## config.mk

```make
export PLATFORM = asap7
export DESIGN_NAME = mux_rr_arbiter
export DESIGN_NICKNAME = d
export VERILOG_FILES = /design/src/rtl/mux_rr_arbiter.sv
export SDC_FILE = /design/constraint.sdc
export NUM_CORES = 1
export LEC_CHECK = 0
export BUFFER_PORTS_ARGS = -buffer_cell BUFx4_ASAP7_75t_R
export CAP_MARGIN = 10
export CORE_ASPECT_RATIO = 1.25
export CORE_UTILIZATION = 50
export CORNER = BC
export CTS_BUF_LIST = BUFx4_ASAP7_75t_R
export DETAILED_ROUTE_END_ITERATION = 10
export GPL_TIMING_DRIVEN = 0
export PLACE_DENSITY = 0.8
export SETUP_SLACK_MARGIN = 40.0
export SYNTH_ARGS = -nofsm -noshare
export SYNTH_HDL_FRONTEND = slang
export SYNTH_SLANG_ARGS = --single-unit
```

## constraint.sdc

```tcl
# times in ps, capacitances in fF
create_clock -name clk -period 370 [get_ports clk]
set_input_delay 18.5 -clock clk [delete_from_list [all_inputs] [get_ports clk]]
set_output_delay 18.5 -clock clk [all_outputs]
set_load 5 [all_outputs]
```

## src/rtl/mux_rr_arbiter.sv

```systemverilog
// Round-robin N:1 channel multiplexer with a single-entry registered output.
// The winner among the valid requesters (scanned from last_gnt+1, wrapping) is
// granted whenever the output register is empty or being drained this cycle.
module mux_rr_arbiter #(
    parameter int N     = 4,
    parameter int W     = 8,
    parameter int SEL_W = $clog2(N)
) (
    input  logic             clk,
    input  logic             rst_n,
    input  logic [N-1:0]     in_valid,
    input  logic [N*W-1:0]   in_data,
    output logic [N-1:0]     in_ready,
    output logic             out_valid,
    output logic [W-1:0]     out_data,
    output logic [SEL_W-1:0] out_sel,
    input  logic             out_ready,
    output logic [SEL_W-1:0] last_gnt
);

    localparam int unsigned NU = N;

    typedef enum logic {
        EMPTY = 1'b0,
        FULL  = 1'b1
    } state_t;

    state_t           state, state_n;
    logic [W-1:0]     data_n;
    logic [SEL_W-1:0] sel_n;
    logic [SEL_W-1:0] gnt_n;
    logic [SEL_W-1:0] cand;
    logic [SEL_W-1:0] win_idx;
    logic             win_found;
    logic             can_accept;
    logic             transfer;

    assign out_valid = (state == FULL);

    // Priority scan starting just after the most recent grant, wrapping modulo N.
    always_comb begin
        win_found = 1'b0;
        win_idx   = '0;
        cand      = '0;
        for (int unsigned k = 1; k <= NU; k++) begin
            cand = SEL_W'((32'(last_gnt) + k) % NU);
            if (!win_found && in_valid[cand]) begin
                win_found = 1'b1;
                win_idx   = cand;
            end
        end
    end

    // Grant the winner only when the output register can take a beat; the reset
    // term keeps in_ready low during the reset cycle itself.
    always_comb begin
        can_accept = !out_valid || out_ready;
        in_ready   = '0;
        if (rst_n && win_found && can_accept) begin
            in_ready[win_idx] = 1'b1;
        end
        transfer = |(in_valid & in_ready);
    end

    // Next-state and next-register values: refill on transfer, drain otherwise.
    always_comb begin
        state_n = state;
        data_n  = out_data;
        sel_n   = out_sel;
        gnt_n   = last_gnt;
        if (transfer) begin
            state_n = FULL;
            data_n  = in_data[win_idx*W +: W];
            sel_n   = win_idx;
            gnt_n   = win_idx;
        end else if (out_valid && out_ready) begin
            state_n = EMPTY;
        end
    end

    // State and output register with synchronous active-low reset.
    always_ff @(posedge clk) begin
        if (!rst_n) begin
            state    <= EMPTY;
            out_data <= '0;
            out_sel  <= '0;
            last_gnt <= SEL_W'(N - 1);
        end else begin
            state    <= state_n;
            out_data <= data_n;
            out_sel  <= sel_n;
            last_gnt <= gnt_n;
        end
    end

endmodule

```

======== Word-level counts from Yosys, hierarchy flattened ========
Cells that the tools add are included.
word-level totals
  register bits ........................... 13
  input bits .............................. 39
  output and inout bits ................... 17
operators by class
  add/sub/neg operators ................... 4
  magnitude comparators ................... 6
  shift-type cells ........................ 1
  muxes and demuxes ....................... 21
  bitwise operators ....................... 1
  reductions and logical operators ........ 14
operators by type and width
  cell                 number
  $shiftx 32x6->8      1
  $lt 2x3->1 const B   5
  $mux 1               11
  $bmux 1 s2           4
  $mux 2               4
  $logic_and 1x1->1    7
  $add 2x1->2 const B  2
  $add 2x2->2 const B  2
  $and 4x4->4          1
  $logic_not 1->1      4
  $mux 4               1
  $reduce_or 4->1      1
  $demux 1 s2          1
  $ge 2x1->1 const B   1
  $reduce_bool 2->1    1
  $logic_or 1x1->1     1

======== Logic depth before layout (Yosys ltp) ========
Gate-level depths: netlist (run 1).
  depth after elaboration ................. 21
  mapped depth ............................ 8

======== Least setup slack after synthesis (run 1) ========
No wires, ideal clock.
  kind .................................... register to register
  start point ............................. register last_gnt[1]
  end point ............................... register out_data[1]
  arrival ................................. 180.3 ps
  data required time ...................... 360.0 ps
  setup slack ............................. 179.6 ps
  stages on the path, launching flop included .. 8
  clock period less this slack ............ 190.4 ps
  cells stage by stage .................... DFFHQNx1 > BUFx6f > INVx5 > AOI221x1 > BUFx3 > OA211x2 > AO21x1 > AO222x2
between the ends
  longest elaborated chain between the ends .. 20
RTL lines
  item                                                            RTL line  RTL
  start: declaration                                              18        output logic [SEL_W-1:0] last_gnt
  start signal: assignment                                        87        last_gnt <= SEL_W'(N - 1);
  start signal: assignment                                        92        last_gnt <= gnt_n;
  $add 2x1->2                                                     46        cand = SEL_W'((32'(last_gnt) + k) % NU);
  $bmux 1 s2                                                      47        if (!win_found && in_valid[cand]) begin
  $mux 1 (implied by the code)                                    47
  $mux 1                                                          47
  $logic_not 1->1                                                 47
  $logic_and 1x1->1                                               47
  $mux 1                                                          47
  $logic_not 1->1                                                 47
  [4 not listed]                                                  n/a
  $mux 2                                                          47
  $lt 2x3->1 (implied by the code) or $ge 2x1->1 (tied branches)  60        in_ready[win_idx] = 1'b1;
  $logic_and 1x1->1 (implied by the code)                         60
  $mux 1 (implied by the code)                                    60
  $demux 1 s2                                                     60
  $mux 4                                                          59        if (rst_n && win_found && can_accept) begin
  $and 4x4->4                                                     62        transfer = |(in_valid & in_ready);
  $reduce_or 4->1                                                 62
  end signal: assignment                                          90        out_data <= data_n;
  end: declaration                                                15        output logic [W-1:0] out_data,
Parallel ways exist; a longest one is shown, timed or not. The select of a mux whose other input is x is not followed.
A chain may end at the register's enable or synchronous reset.

======== Worst setup path after layout (run 1) ========
  start point ............................. register last_gnt[1]
  end point ............................... output in_ready[3]
between the ends
  longest elaborated chain between the ends .. 18
RTL lines
  item                                                            RTL line  RTL
  $add 2x1->2                                                     46
  $bmux 1 s2                                                      47
  $mux 1 (implied by the code)                                    47
  $mux 1                                                          47
  $logic_not 1->1                                                 47
  $logic_and 1x1->1                                               47
  $mux 1                                                          47
  $logic_not 1->1                                                 47
  [2 not listed]                                                  n/a
  $logic_not 1->1                                                 47
  $logic_and 1x1->1                                               47
  $mux 2                                                          47
  $lt 2x3->1 (implied by the code) or $ge 2x1->1 (tied branches)  60
  $logic_and 1x1->1 (implied by the code)                         60
  $mux 1 (implied by the code)                                    60
  $demux 1 s2                                                     60
  $mux 4 *                                                        59
  end: declaration                                                13        output logic [N-1:0] in_ready,
Every way passes the cells marked *; elsewhere a longest branch is shown, timed or not. The select of a mux whose other input is x is not followed.

==> flow_summary_export.csv, run 1 <==
group,metric,value,unit
hold_path,holdPathEnd,"out_valid$_SDFFE_PN0P_",
clocking,postCtsHoldBufs,0,
clocking,cts_root_buffer,"BUFx4",
critical_path,reg2reg_slack,174,ps
routing,routedWlPerCell,1.77,um
clocking,htree_levels,1,
global_route,grt_overflow,0,
yosys,synth_top_area_frac,0.228,
sta,period_share,0.662,
finish,fin_util,0.745,
critical_path,crit_family,"buffers and inverters",
floorplan,initial_core_util,0.522,
sta,setup_ws,125,ps
hold_path,hp-class,"in2reg",
sta,period_needed,245,ps
hold_path,min-delay-start,"rst_n",
finish,nFillCells,156,
routing,wl_m4,39,um
yosys,synth_fp_nets,170,
floorplan,coreArea,31.9,um2
floorplan,fp.dieW,7.16,um
yosys,yosysTopAreaCell,"DFFHQNx1",
yosys,syn_area_per_cell,0.127,um2
sta,slew_headroom,0.828,
critical_path,max_stage_delay,38,ps
yosys,ys_types,30,
clocking,path_clk_slew,14,ps
routing,ant_nets,0,
clocking,cts_max_path_buffers,2,
yosys,ys_seq_area_frac,0.228,
critical_path,crit_fanout,10,
yosys,synthAdderAreaFrac,0,
run,drv_cap,0,
critical_path,path_cells,"BUFx6f, INVx5, AOI221x1, OAI21x1, BUFx2, AND2x2, BUFx4",
placement,pre_cts_ws,168,ps
placement,place.gp.congestion,0.515,
global_route,grt_usage,0.0883,
critical_path,critPathSlowestCell,"DFFHQNx1",
power,p_leak,14.3,nW
clocking,clock_latency,37,ps
finish,finalInstanceArea,23.7,um2
placement,placed_cell_area,23.4,um2
critical_path,worstPathRequired,352,ps
yosys,synth_compound_gate_area_share,0.488,
routing,drc,0,
routing,dr_wl_m3,199,um
clocking,cts.sinks,13,
critical_path,cp.arrival,226,ps
yosys,ys_ff_latch,13,
power,p_total,0.245,mW
critical_path,cp.depth,7,
critical_path,rr_endpoint,"out_data[5]$_SDFFE_PN0P_",
routing,highest_layer,"M5",
sta,rsz0062_at_grt,"no",
finish,drive_above_1_share,0.596,
floorplan,num_rows,23,
yosys,syn-cell-area,16.6,um2
yosys,netlist_top_cells_area,"DFFHQNx1 (23%), OA211x2 (9.1%), AO221x1 (6.1%), AND2x2 (5.8%), AO22x1 (5.5%)",
critical_path,rr_startpoint,"last_gnt[1]$_SDFFE_PN1P_",
sta,finalMaxSlewViolations,0,
sta,setup_viol,0,
finish,diodes,0,
sta,fin_skew,1.90,ps
outcome,outcome,"completed",
clocking,cts_tree,"done",
sta,worst_pin_slew,55.0,ps
sta,setup_tns,0,ps
finish,area_growth_syn_to_layout,42.8,%
clocking,cts_resized,0,
routing,drt_iter0_markers,41,
critical_path,crit_path_end_kind,"output pin",
critical_path,critPathLaunch,"last_gnt[1]$_SDFFE_PN1P_",
routing,first_pass_iters,2,
critical_path,start_kind,"flop",
clocking,cts_made_buffers,3,
global_route,grt_max_degree,11,
routing,totalWireLength,414,um
floorplan,die_area,60.4,um2
power,peakVddDrop,5720,uV
placement,post-dp-hpwl,350,um
sta,hold_viol_final,0,
routing,viasPerCell,6.35,
routing,wl_m2,138,um
power,p_per_area,10300,nW/um2
yosys,synth-xor-area-share,0,
yosys,yosysWarnings,1,
critical_path,worstRegToRegCells,7,
routing,vias,1487,
placement,port_buffers,53,
hold_path,min_path_cells,2,
critical_path,path_buf_inv,4,
floorplan,io_pins,56,
global_route,grt_pass1_vias,1543,
global_route,grt_pass1_wl,676,um
floorplan,die_h,8.45,um
sta,fmax,4090,MHz
yosys,syn_inst,131,
yosys,synth_comb_area_leader,"compound AO/OA/AOI/OAI gates",
yosys,synth_simple_gate_area_frac,0.171,
clocking,cts_setup_buffers,0,
critical_path,worst-setup-path-type,"reg2out",
finish,fin_nets,228,
[through the flow]
stage | instances | hold slack (ps)
global route | 234 | 1.23
global placement | 230 | 41.5
detailed placement | 230 | 41.5
CTS | 234 | 0.938
floorplan | 131 | 26.6
finish | 234 | 1.16
[worst max-delay path by stage]
stage / end / slack (ps)
3_5_place_dp: in_ready[3] / 168
6_report: in_ready[3] / 125
3_3_place_gp: in_ready[3] / 169
5_1_grt: in_ready[3] / 117
4_1_cts: in_ready[3] / 127
2_1_floorplan: out_data[1]$_SDFFE_PN0P_ / 180
[cell usage after synthesis]
library cell,count
OA211x2,13
OA21x2,7
AO221x1,7
AO21x1,8
AND2x2,11
BUFx2,5
INVx1,17
NAND2x1,1
AND4x1,1
AND2x4,2
AOI21x1,5
OR4x2,1
BUFx3,1
AO22x1,7
AOI22x1,1
AND3x1,7
NAND3x1,1
NOR2x1,1
OA31x2,4
BUFx6f,4
AND3x2,1
AO222x2,1
AOI221x1,2
AOI211x1,4
NAND2x2,1
OAI21x1,1
DFFHQNx1,13
INVx5,1
OR2x2,2
AO31x2,1
[area by class of cell]
type,instances,area (um2),area share
buffer,10,1.04,0.0436
sequential,13,3.79,0.160
inverter,18,0.846,0.0356
multi-input combinational,90,10.9,0.461
tap,46,1.34,0.0565
clock inverter,1,0.0583,0.00246
clock buffer,3,0.306,0.0129
timing repair buffer,53,5.41,0.228
[cells in the final DEF (no fill, tap or decap), types with 7 or more instances in the layout]
cell,synthesis,layout
AND2x2,11,11
AND3x1,7,7
AO21x1,8,8
AO221x1,7,7
AO22x1,7,7
BUFx4,0,56
DFFHQNx1,13,13
INVx1,17,17
OA211x2,13,13
OA21x2,7,7
[where the power goes]
part	total, mW	switching (mW)	internal [mW]
Sequential	0.0702	0.00336	0.0669
Clock	0.0396	0.0193	0.0203
Combinational	0.135	0.0667	0.0680
Total	0.245	0.0894	0.155
[per-layer routing]
metal	vias up	track usage
M7	-	0
M6	0	0
M2	758	0.165
M1	603	-
M4	30	0.0287
M5	0	0.0509
M3	96	0.185
[state kept, by name, summed over array words and instances, names as in the netlist]
signal and flops:
out_data 8, out_sel 2, last_gnt 2, out_valid 1
[worst register-to-register path, stage delays in order, from the launching register on]
cell	delay [ps]
DFFHQNx1	38
BUFx6f	19
INVx5	10
AOI221x1	25
OAI21x1	26
BUFx2	32
AOI211x1	22
AOI211x1	13
[logic make-up (layout without fill, tap and decap cells)]
logic type	after synthesis	count (layout)
compound gates	61	61
simple gates	29	29
buf+inv	28	85
flops	13	13
Note: power is estimated with default switching activity, not from simulation.
==> run 2: changes to the inputs <==
Settings changed: ABC_AREA set to 1, PLACE_DENSITY 0.8 to 0.77.
Clock period 370 ps to 250 ps, I/O delays scaled along.
==> flow_summary_export.csv, run 2 <==
group,metric,value,unit
routing,vias,1801,
floorplan,die_h,9.23,um
yosys,netlist_top_cells_area,"DFFHQNx1 (18%), OAI21x1 (14%), NAND2x1 (13%), NOR2x1 (9.2%), AND2x2 (7.5%)",
routing,totalWireLength,465,um
critical_path,rr_endpoint,"out_data[6]$_SDFFE_PN0P_",
placement,place.gp.congestion,0.501,
hold_path,min_path_cells,3,
critical_path,rr_startpoint,"last_gnt[0]$_SDFFE_PN1P_",
hold_path,holdPathEnd,"out_valid$_SDFFE_PN0P_",
sta,setup_ws,-12.0,ps
yosys,synthTopCellsByCount,"NAND2x1 (32), INVx1 (30), OAI21x1 (25)",
critical_path,crit_fanout,8,
critical_path,worst-setup-path-type,"reg2out",
yosys,yosysMostFrequentCell,"NAND2x1",
yosys,ys_seq_area_frac,0.181,
yosys,yosysTopAreaCell,"DFFHQNx1",
power,p_total,1.41,mW
finish,top_register,"out_data",
yosys,synth_top_area_frac,0.181,
routing,viasPerCell,5.42,
critical_path,cp.depth,10,
yosys,syn_inst,195,
clocking,cts_made_buffers,3,
placement,post-dp-hpwl,365,um
placement,port_buffers,54,
finish,diodes,0,
routing,first_pass_iters,2,
critical_path,reg2reg_slack,-1,ps
power,peakVddDrop,21800,uV
yosys,ys_ff_latch,13,
clocking,cts_max_path_buffers,2,
floorplan,num_rows,26,
hold_path,min-delay-start,"out_ready",
finish,mostFrequentLayoutCell,"BUFx4",
yosys,ys_types,25,
routing,drt_iter0_markers,6,
sta,period_needed,262,ps
floorplan,initial_core_util,0.521,
critical_path,cp.arrival,249,ps
finish,layout_common_cells,"BUFx4 (54), INVx1 (29), NAND2x1 (26), OAI21x1 (25), BUFx3 (24)",
yosys,yosysWarnings,1,
finish,largest_register_ff_count,8,
routing,drc,0,
sta,slew_headroom,0.850,
yosys,synth-main-ff-cell,"DFFHQNx1",
yosys,syn-cell-area,20.9,um2
yosys,syn_area_per_cell,0.107,um2
finish,fin_nets,320,
hold_path,hp-class,"in2reg",
critical_path,path_buf_inv,3,
critical_path,critPathSlowestCell,"DFFHQNx1",
outcome,outcome,"finished with violations",
critical_path,worstRegToRegCells,15,
clocking,cts_tree,"done",
global_route,grt_pass1_wl,788,um
clocking,path_clk_slew,15,ps
clocking,cts_root_buffer,"BUFx4",
clocking,clock_latency,38,ps
power,p_per_area,44300,nW/um2
global_route,grt_overflow,0,
run,drv_cap,0,
sta,setup_viol,6,
critical_path,start_kind,"flop",
finish,fin_util,0.791,
finish,drive_above_1_share,0.511,
critical_path,path_cells,"BUFx12, BUFx12f, NAND2x2, OAI21x1, NOR2x2, AND4x2, NOR2x2, NOR2x2, AND2x4, BUFx6f",
clocking,cts.sinks,13,
sta,period_share,1.05,
global_route,grt_usage,0.0861,
critical_path,crit_path_end_kind,"output pin",
sta,hold_viol_final,0,
floorplan,fp.dieW,7.79,um
clocking,htree_levels,1,
yosys,synth_fp_nets,234,
yosys,ys_async_sr_fraction,0,
sta,worst_pin_slew,48.0,ps
outcome,violations,"negative setup slack",
global_route,grt_pass1_vias,1882,
floorplan,coreArea,40.2,um2
global_route,grt_max_degree,11,
power,p_leak,21.5,nW
sta,rsz0062_at_grt,"yes",
sta,fmax,3820,MHz
placement,pre_cts_ws,-1.05,ps
critical_path,cpMostUsedCell,"NOR2x2",
floorplan,die_area,71.9,um2
routing,routedWlPerCell,1.40,um
sta,finalMaxSlewViolations,0,
sta,fin_skew,1.98,ps
critical_path,worstPathRequired,238,ps
critical_path,max_stage_delay,38,ps
floorplan,io_pins,56,
finish,reg.largest.list,"out_data: 8 flops, last_gnt: 2 flops, out_sel: 2 flops",
routing,ant_nets,0,
finish,area_growth_syn_to_layout,51.9,%
critical_path,crit_family,"simple AND/OR/NAND/NOR gates",
==> run 2: routing by layer <==
| metal | vias to the layer above | part of all wire | GRT usage | routed length [um] |
|---|---|---|---|---|
| M2 | 917 | 0.31 | 0.151 | 144 |
| M4 | 31 | 0.084 | 0.0374 | 39 |
| M5 | 0 | 0.067 | 0.0407 | 31 |
| M7 | - | 0 | 0 | 0 |
| M6 | 0 | 0 | 0 | 0 |
| M3 | 84 | 0.54 | 0.188 | 249 |
| M1 | 769 | - | - | - |
==> run 2: area by class of cell <==
cell class                 count  area [um2]
multi-input combinational    139        15.1
tap                           52        1.52
clock buffer                   3       0.306
buffer                         8        1.18
timing repair buffer          81        8.19
sequential                    13        3.79
clock inverter                 1      0.0583
fill                         202        8.40
inverter                      35        1.68
==> run 2: timing repair <==
| item | CTS | global route |
|---|---|---|
| setup buffers | 23 | 2 |
| hold endpoints to repair | 2 | 0 |
| setup endpoints to repair | 16 | 16 |
| gates resized for setup | 18 | 7 |
| pin swaps | 16 | 7 |
| cloned | 1 | 0 |
| hold buffers | 1 | 0 |
==> run 2: worst reg2reg max path, stage by stage, from the launching register on <==
cell and delay [ps]:
DFFHQNx1 40, BUFx12 22, INVx5 12, NAND2x1 14
NAND2x1 11, NOR2x1 15, NOR2x1 14, NAND3x1 13
OAI21x1 17, INVx2 11, BUFx6f 15, BUFx3 13
BUFx6f 13, AND2x2 16, OAI21x1 8, AOI21x1 8
==> run 2: how the worst max path moves through the flow <==
stage | end | from
finish | in_ready[3] | last_gnt[0]$_SDFFE_PN1P_
global route | in_ready[2] | last_gnt[0]$_SDFFE_PN1P_
CTS | in_ready[2] | last_gnt[0]$_SDFFE_PN1P_
detailed placement | in_ready[3] | last_gnt[0]$_SDFFE_PN1P_
global placement | in_ready[3] | last_gnt[0]$_SDFFE_PN1P_
floorplan | out_data[6]$_SDFFE_PN0P_ | last_gnt[0]$_SDFFE_PN1P_
==> run 2: cell families (layout without fill, tap and decap cells) <==
logic type | after synthesis | count (layout) | share of synthesized area
AOI/OAI and AO/OA | 47 | 47 | 0.254
xor gates and xnor gates | 1 | 1 | 0.00767
buffers and inverters | 43 | 128 | 0.130
DFF | 13 | 13 | 0.181
and+or+nand+nor | 91 | 91 | 0.427
==> run 2: where the power goes <==
part           total [mW]  internal [mW]  switching [mW]  leakage, nW
logic                1.19          0.550           0.643         19.2
clock network      0.0601         0.0300          0.0300        0.261
registers           0.153          0.141          0.0122         2.04
total                1.41          0.722           0.686         21.5
==> run 2: through the flow <==
step                hold WS, ps  TNS (ps)  instance area [um2]  instances
CTS                       0.668     -40.3                 31.3        330
floorplan                  24.1         0                 21.1        195
finish                    0.478     -46.4                 31.8        332
detailed placement         40.2     -1.94                 28.1        301
global route               1.22     -99.9                 31.8        332
global placement           39.8    -0.220                 28.1        301
==> run 3: changes to the inputs <==
Settings changed: CORE_ASPECT_RATIO 1.25 to 0.7.
==> flow_summary_export.csv, run 3 (synthesis gave the netlist of run 2 again) <==
group,metric,value,unit
finish,nFillCells,207,
floorplan,fp.dieW,9.73,um
clocking,cts_made_buffers,3,
finish,diodes,0,
critical_path,reg2reg_slack,0.4,ps
floorplan,die_h,7.41,um
critical_path,worstRegToRegCells,15,
critical_path,start_kind,"flop",
critical_path,worstPathRequired,238,ps
finish,multi_input_area,15.2,um2
finish,mostFrequentLayoutCell,"BUFx4",
finish,layout_common_cells,"BUFx4 (54), INVx1 (29), OAI21x1 (25), BUFx3 (24), NAND2x1 (23)",
floorplan,io_pins,56,
sta,hold_viol_final,0,
critical_path,worst-setup-path-type,"reg2out",
global_route,grt_pass1_wl,777,um
clocking,htree_levels,1,
sta,hold_ws,1.28,ps
global_route,grt_overflow,0,
sta,fin_skew,1.40,ps
routing,highest_layer,"M5",
critical_path,rr_endpoint,"out_data[1]$_SDFFE_PN0P_",
floorplan,coreArea,39.3,um2
global_route,grt_max_degree,11,
routing,viasPerCell,5.68,
routing,first_pass_iters,2,
hold_path,holdPathEnd,"out_sel[0]$_SDFFE_PN0P_",
routing,wl_m2,195,um
routing,totalWireLength,470,um
placement,place_inst,287,
power,peakVddDrop,13900,uV
clocking,clock_latency,37,ps
finish,fin_nets,320,
sta,fmax,3790,MHz
power,p_total,1.45,mW
sta,finalMaxSlewViolations,0,
finish,instances_no_fill,318,
critical_path,crit_fanout,8,
clocking,postCtsHoldBufs,0,
outcome,violations,"negative setup slack",
finish,largest_register_ff_count,8,
critical_path,path_cells,"BUFx12, BUFx12f, NAND2x2, OAI21x1, NOR2x2, AND4x2, NOR2x2, NAND2x2, NOR2x1, BUFx6f",
clocking,cts_tree,"done",
placement,pre_cts_ws,-1.66,ps
critical_path,cp.arrival,251,ps
finish,top_register,"out_data",
sta,period_needed,264,ps
routing,routedWlPerCell,1.48,um
placement,post-dp-hpwl,368,um
hold_path,min-delay-start,"rst_n",
hold_path,min_path_cells,2,
critical_path,critPathSlowestCell,"DFFHQNx1",
floorplan,die_area,72.1,um2
sta,setup_ws,-14.0,ps
critical_path,max_stage_delay,38,ps
global_route,grt_usage,0.0826,
floorplan,initial_core_util,0.532,
finish,drive_above_1_share,0.518,
clocking,cts_max_path_buffers,2,
routing,ant_nets,0,
clocking,cts.sinks,13,
placement,place.gp.congestion,0.502,
routing,vias,1807,
outcome,outcome,"finished with violations",
sta,worst_pin_slew,48.5,ps
finish,reg.largest.list,"out_data: 8 flops, last_gnt: 2 flops, out_sel: 2 flops",
routing,dr_wl_m3,185,um
routing,wl_m4,57,um
finish,seq_area,3.79,um2
run,drv_cap,0,
routing,drt_iter0_markers,6,
finish,area_growth_syn_to_layout,51.2,%
clocking,cts_root_buffer,"BUFx4",
routing,drc,0,
global_route,grt_pass1_vias,1758,
sta,setup_viol,4,
power,p_per_area,46000,nW/um2
floorplan,num_rows,19,
hold_path,hp-class,"in2reg",
critical_path,rr_startpoint,"last_gnt[0]$_SDFFE_PN1P_",
clocking,path_clk_slew,13,ps
power,p_leak,21.9,nW
critical_path,crit_path_end_kind,"output pin",
sta,period_share,1.06,
sta,slew_headroom,0.848,
placement,port_buffers,54,
sta,rsz0062_at_grt,"yes",
-- run 3: cell types whose count changed in the layout (fill, tap and decap cells not counted), sizes merged --
cell	before	now
BUF	92	93
INV	36	35
-- run 3: worst max path at each step --
stage / from / end / slack [ps] / cells past startpoint
global route: last_gnt[0]$_SDFFE_PN1P_ / in_ready[0] / -21 / 10
CTS: last_gnt[0]$_SDFFE_PN1P_ / in_ready[2] / -11 / 11
finish: last_gnt[0]$_SDFFE_PN1P_ / in_ready[0] / -14 / 10
global placement: last_gnt[0]$_SDFFE_PN1P_ / in_ready[2] / -1 / 10
floorplan: last_gnt[0]$_SDFFE_PN1P_ / out_data[6]$_SDFFE_PN0P_ / 23 / 11
detailed placement: last_gnt[0]$_SDFFE_PN1P_ / in_ready[2] / -2 / 10
-- run 3: power breakdown --
part | total [mW] | switching (mW) | internal (mW) | leakage (nW)
clock network | 0.0655 | 0.0274 | 0.0381 | 0.304
registers | 0.153 | 0.0121 | 0.141 | 2.04
logic | 1.24 | 0.651 | 0.585 | 19.5
-- run 3: layout make-up --
type | instances | share of cell area
sequential | 13 | 0.120
inverter | 35 | 0.0525
clock buffer | 4 | 0.0129
timing repair buffer | 81 | 0.263
tap | 38 | 0.0350
buffer | 8 | 0.0373
multi-input combinational | 139 | 0.480
-- run 3: metal layers --
metal  GRT usage  vias to the layer above
M1             -                      769
M2         0.198                      871
M3         0.134                      133
M4        0.0415                       34
M5        0.0355                        0
M6             0                        0
M7             0                        -
-- run 3: what timing repair did --
action                                  CTS  global route
endpoints found under the setup margin   16            16
setup buffers                            17             9
gates cloned                              1             0
pin swaps                                20             4
resized for setup                        20             9
-- run 3: metrics by stage --
step / util / TNS, ps / area, um2
after floorplan: - / 0 / 21.1
after global placement: 0.704 / -1.53 / 27.7
after detailed placement: 0.704 / -2.84 / 27.7
after CTS: 0.775 / -50.6 / 30.5
after global routing: 0.804 / -106 / 31.6
final: 0.804 / -52.3 / 31.6
-- run 3: critical path: cells and delay by family (launching register included) --
kind | cells | cell delay (ps)
buffers and inverters | 3 | 55
flip-flops | 1 | 38
AND/OR/NAND/NOR | 6 | 100
AO/OA/AOI/OAI | 1 | 17
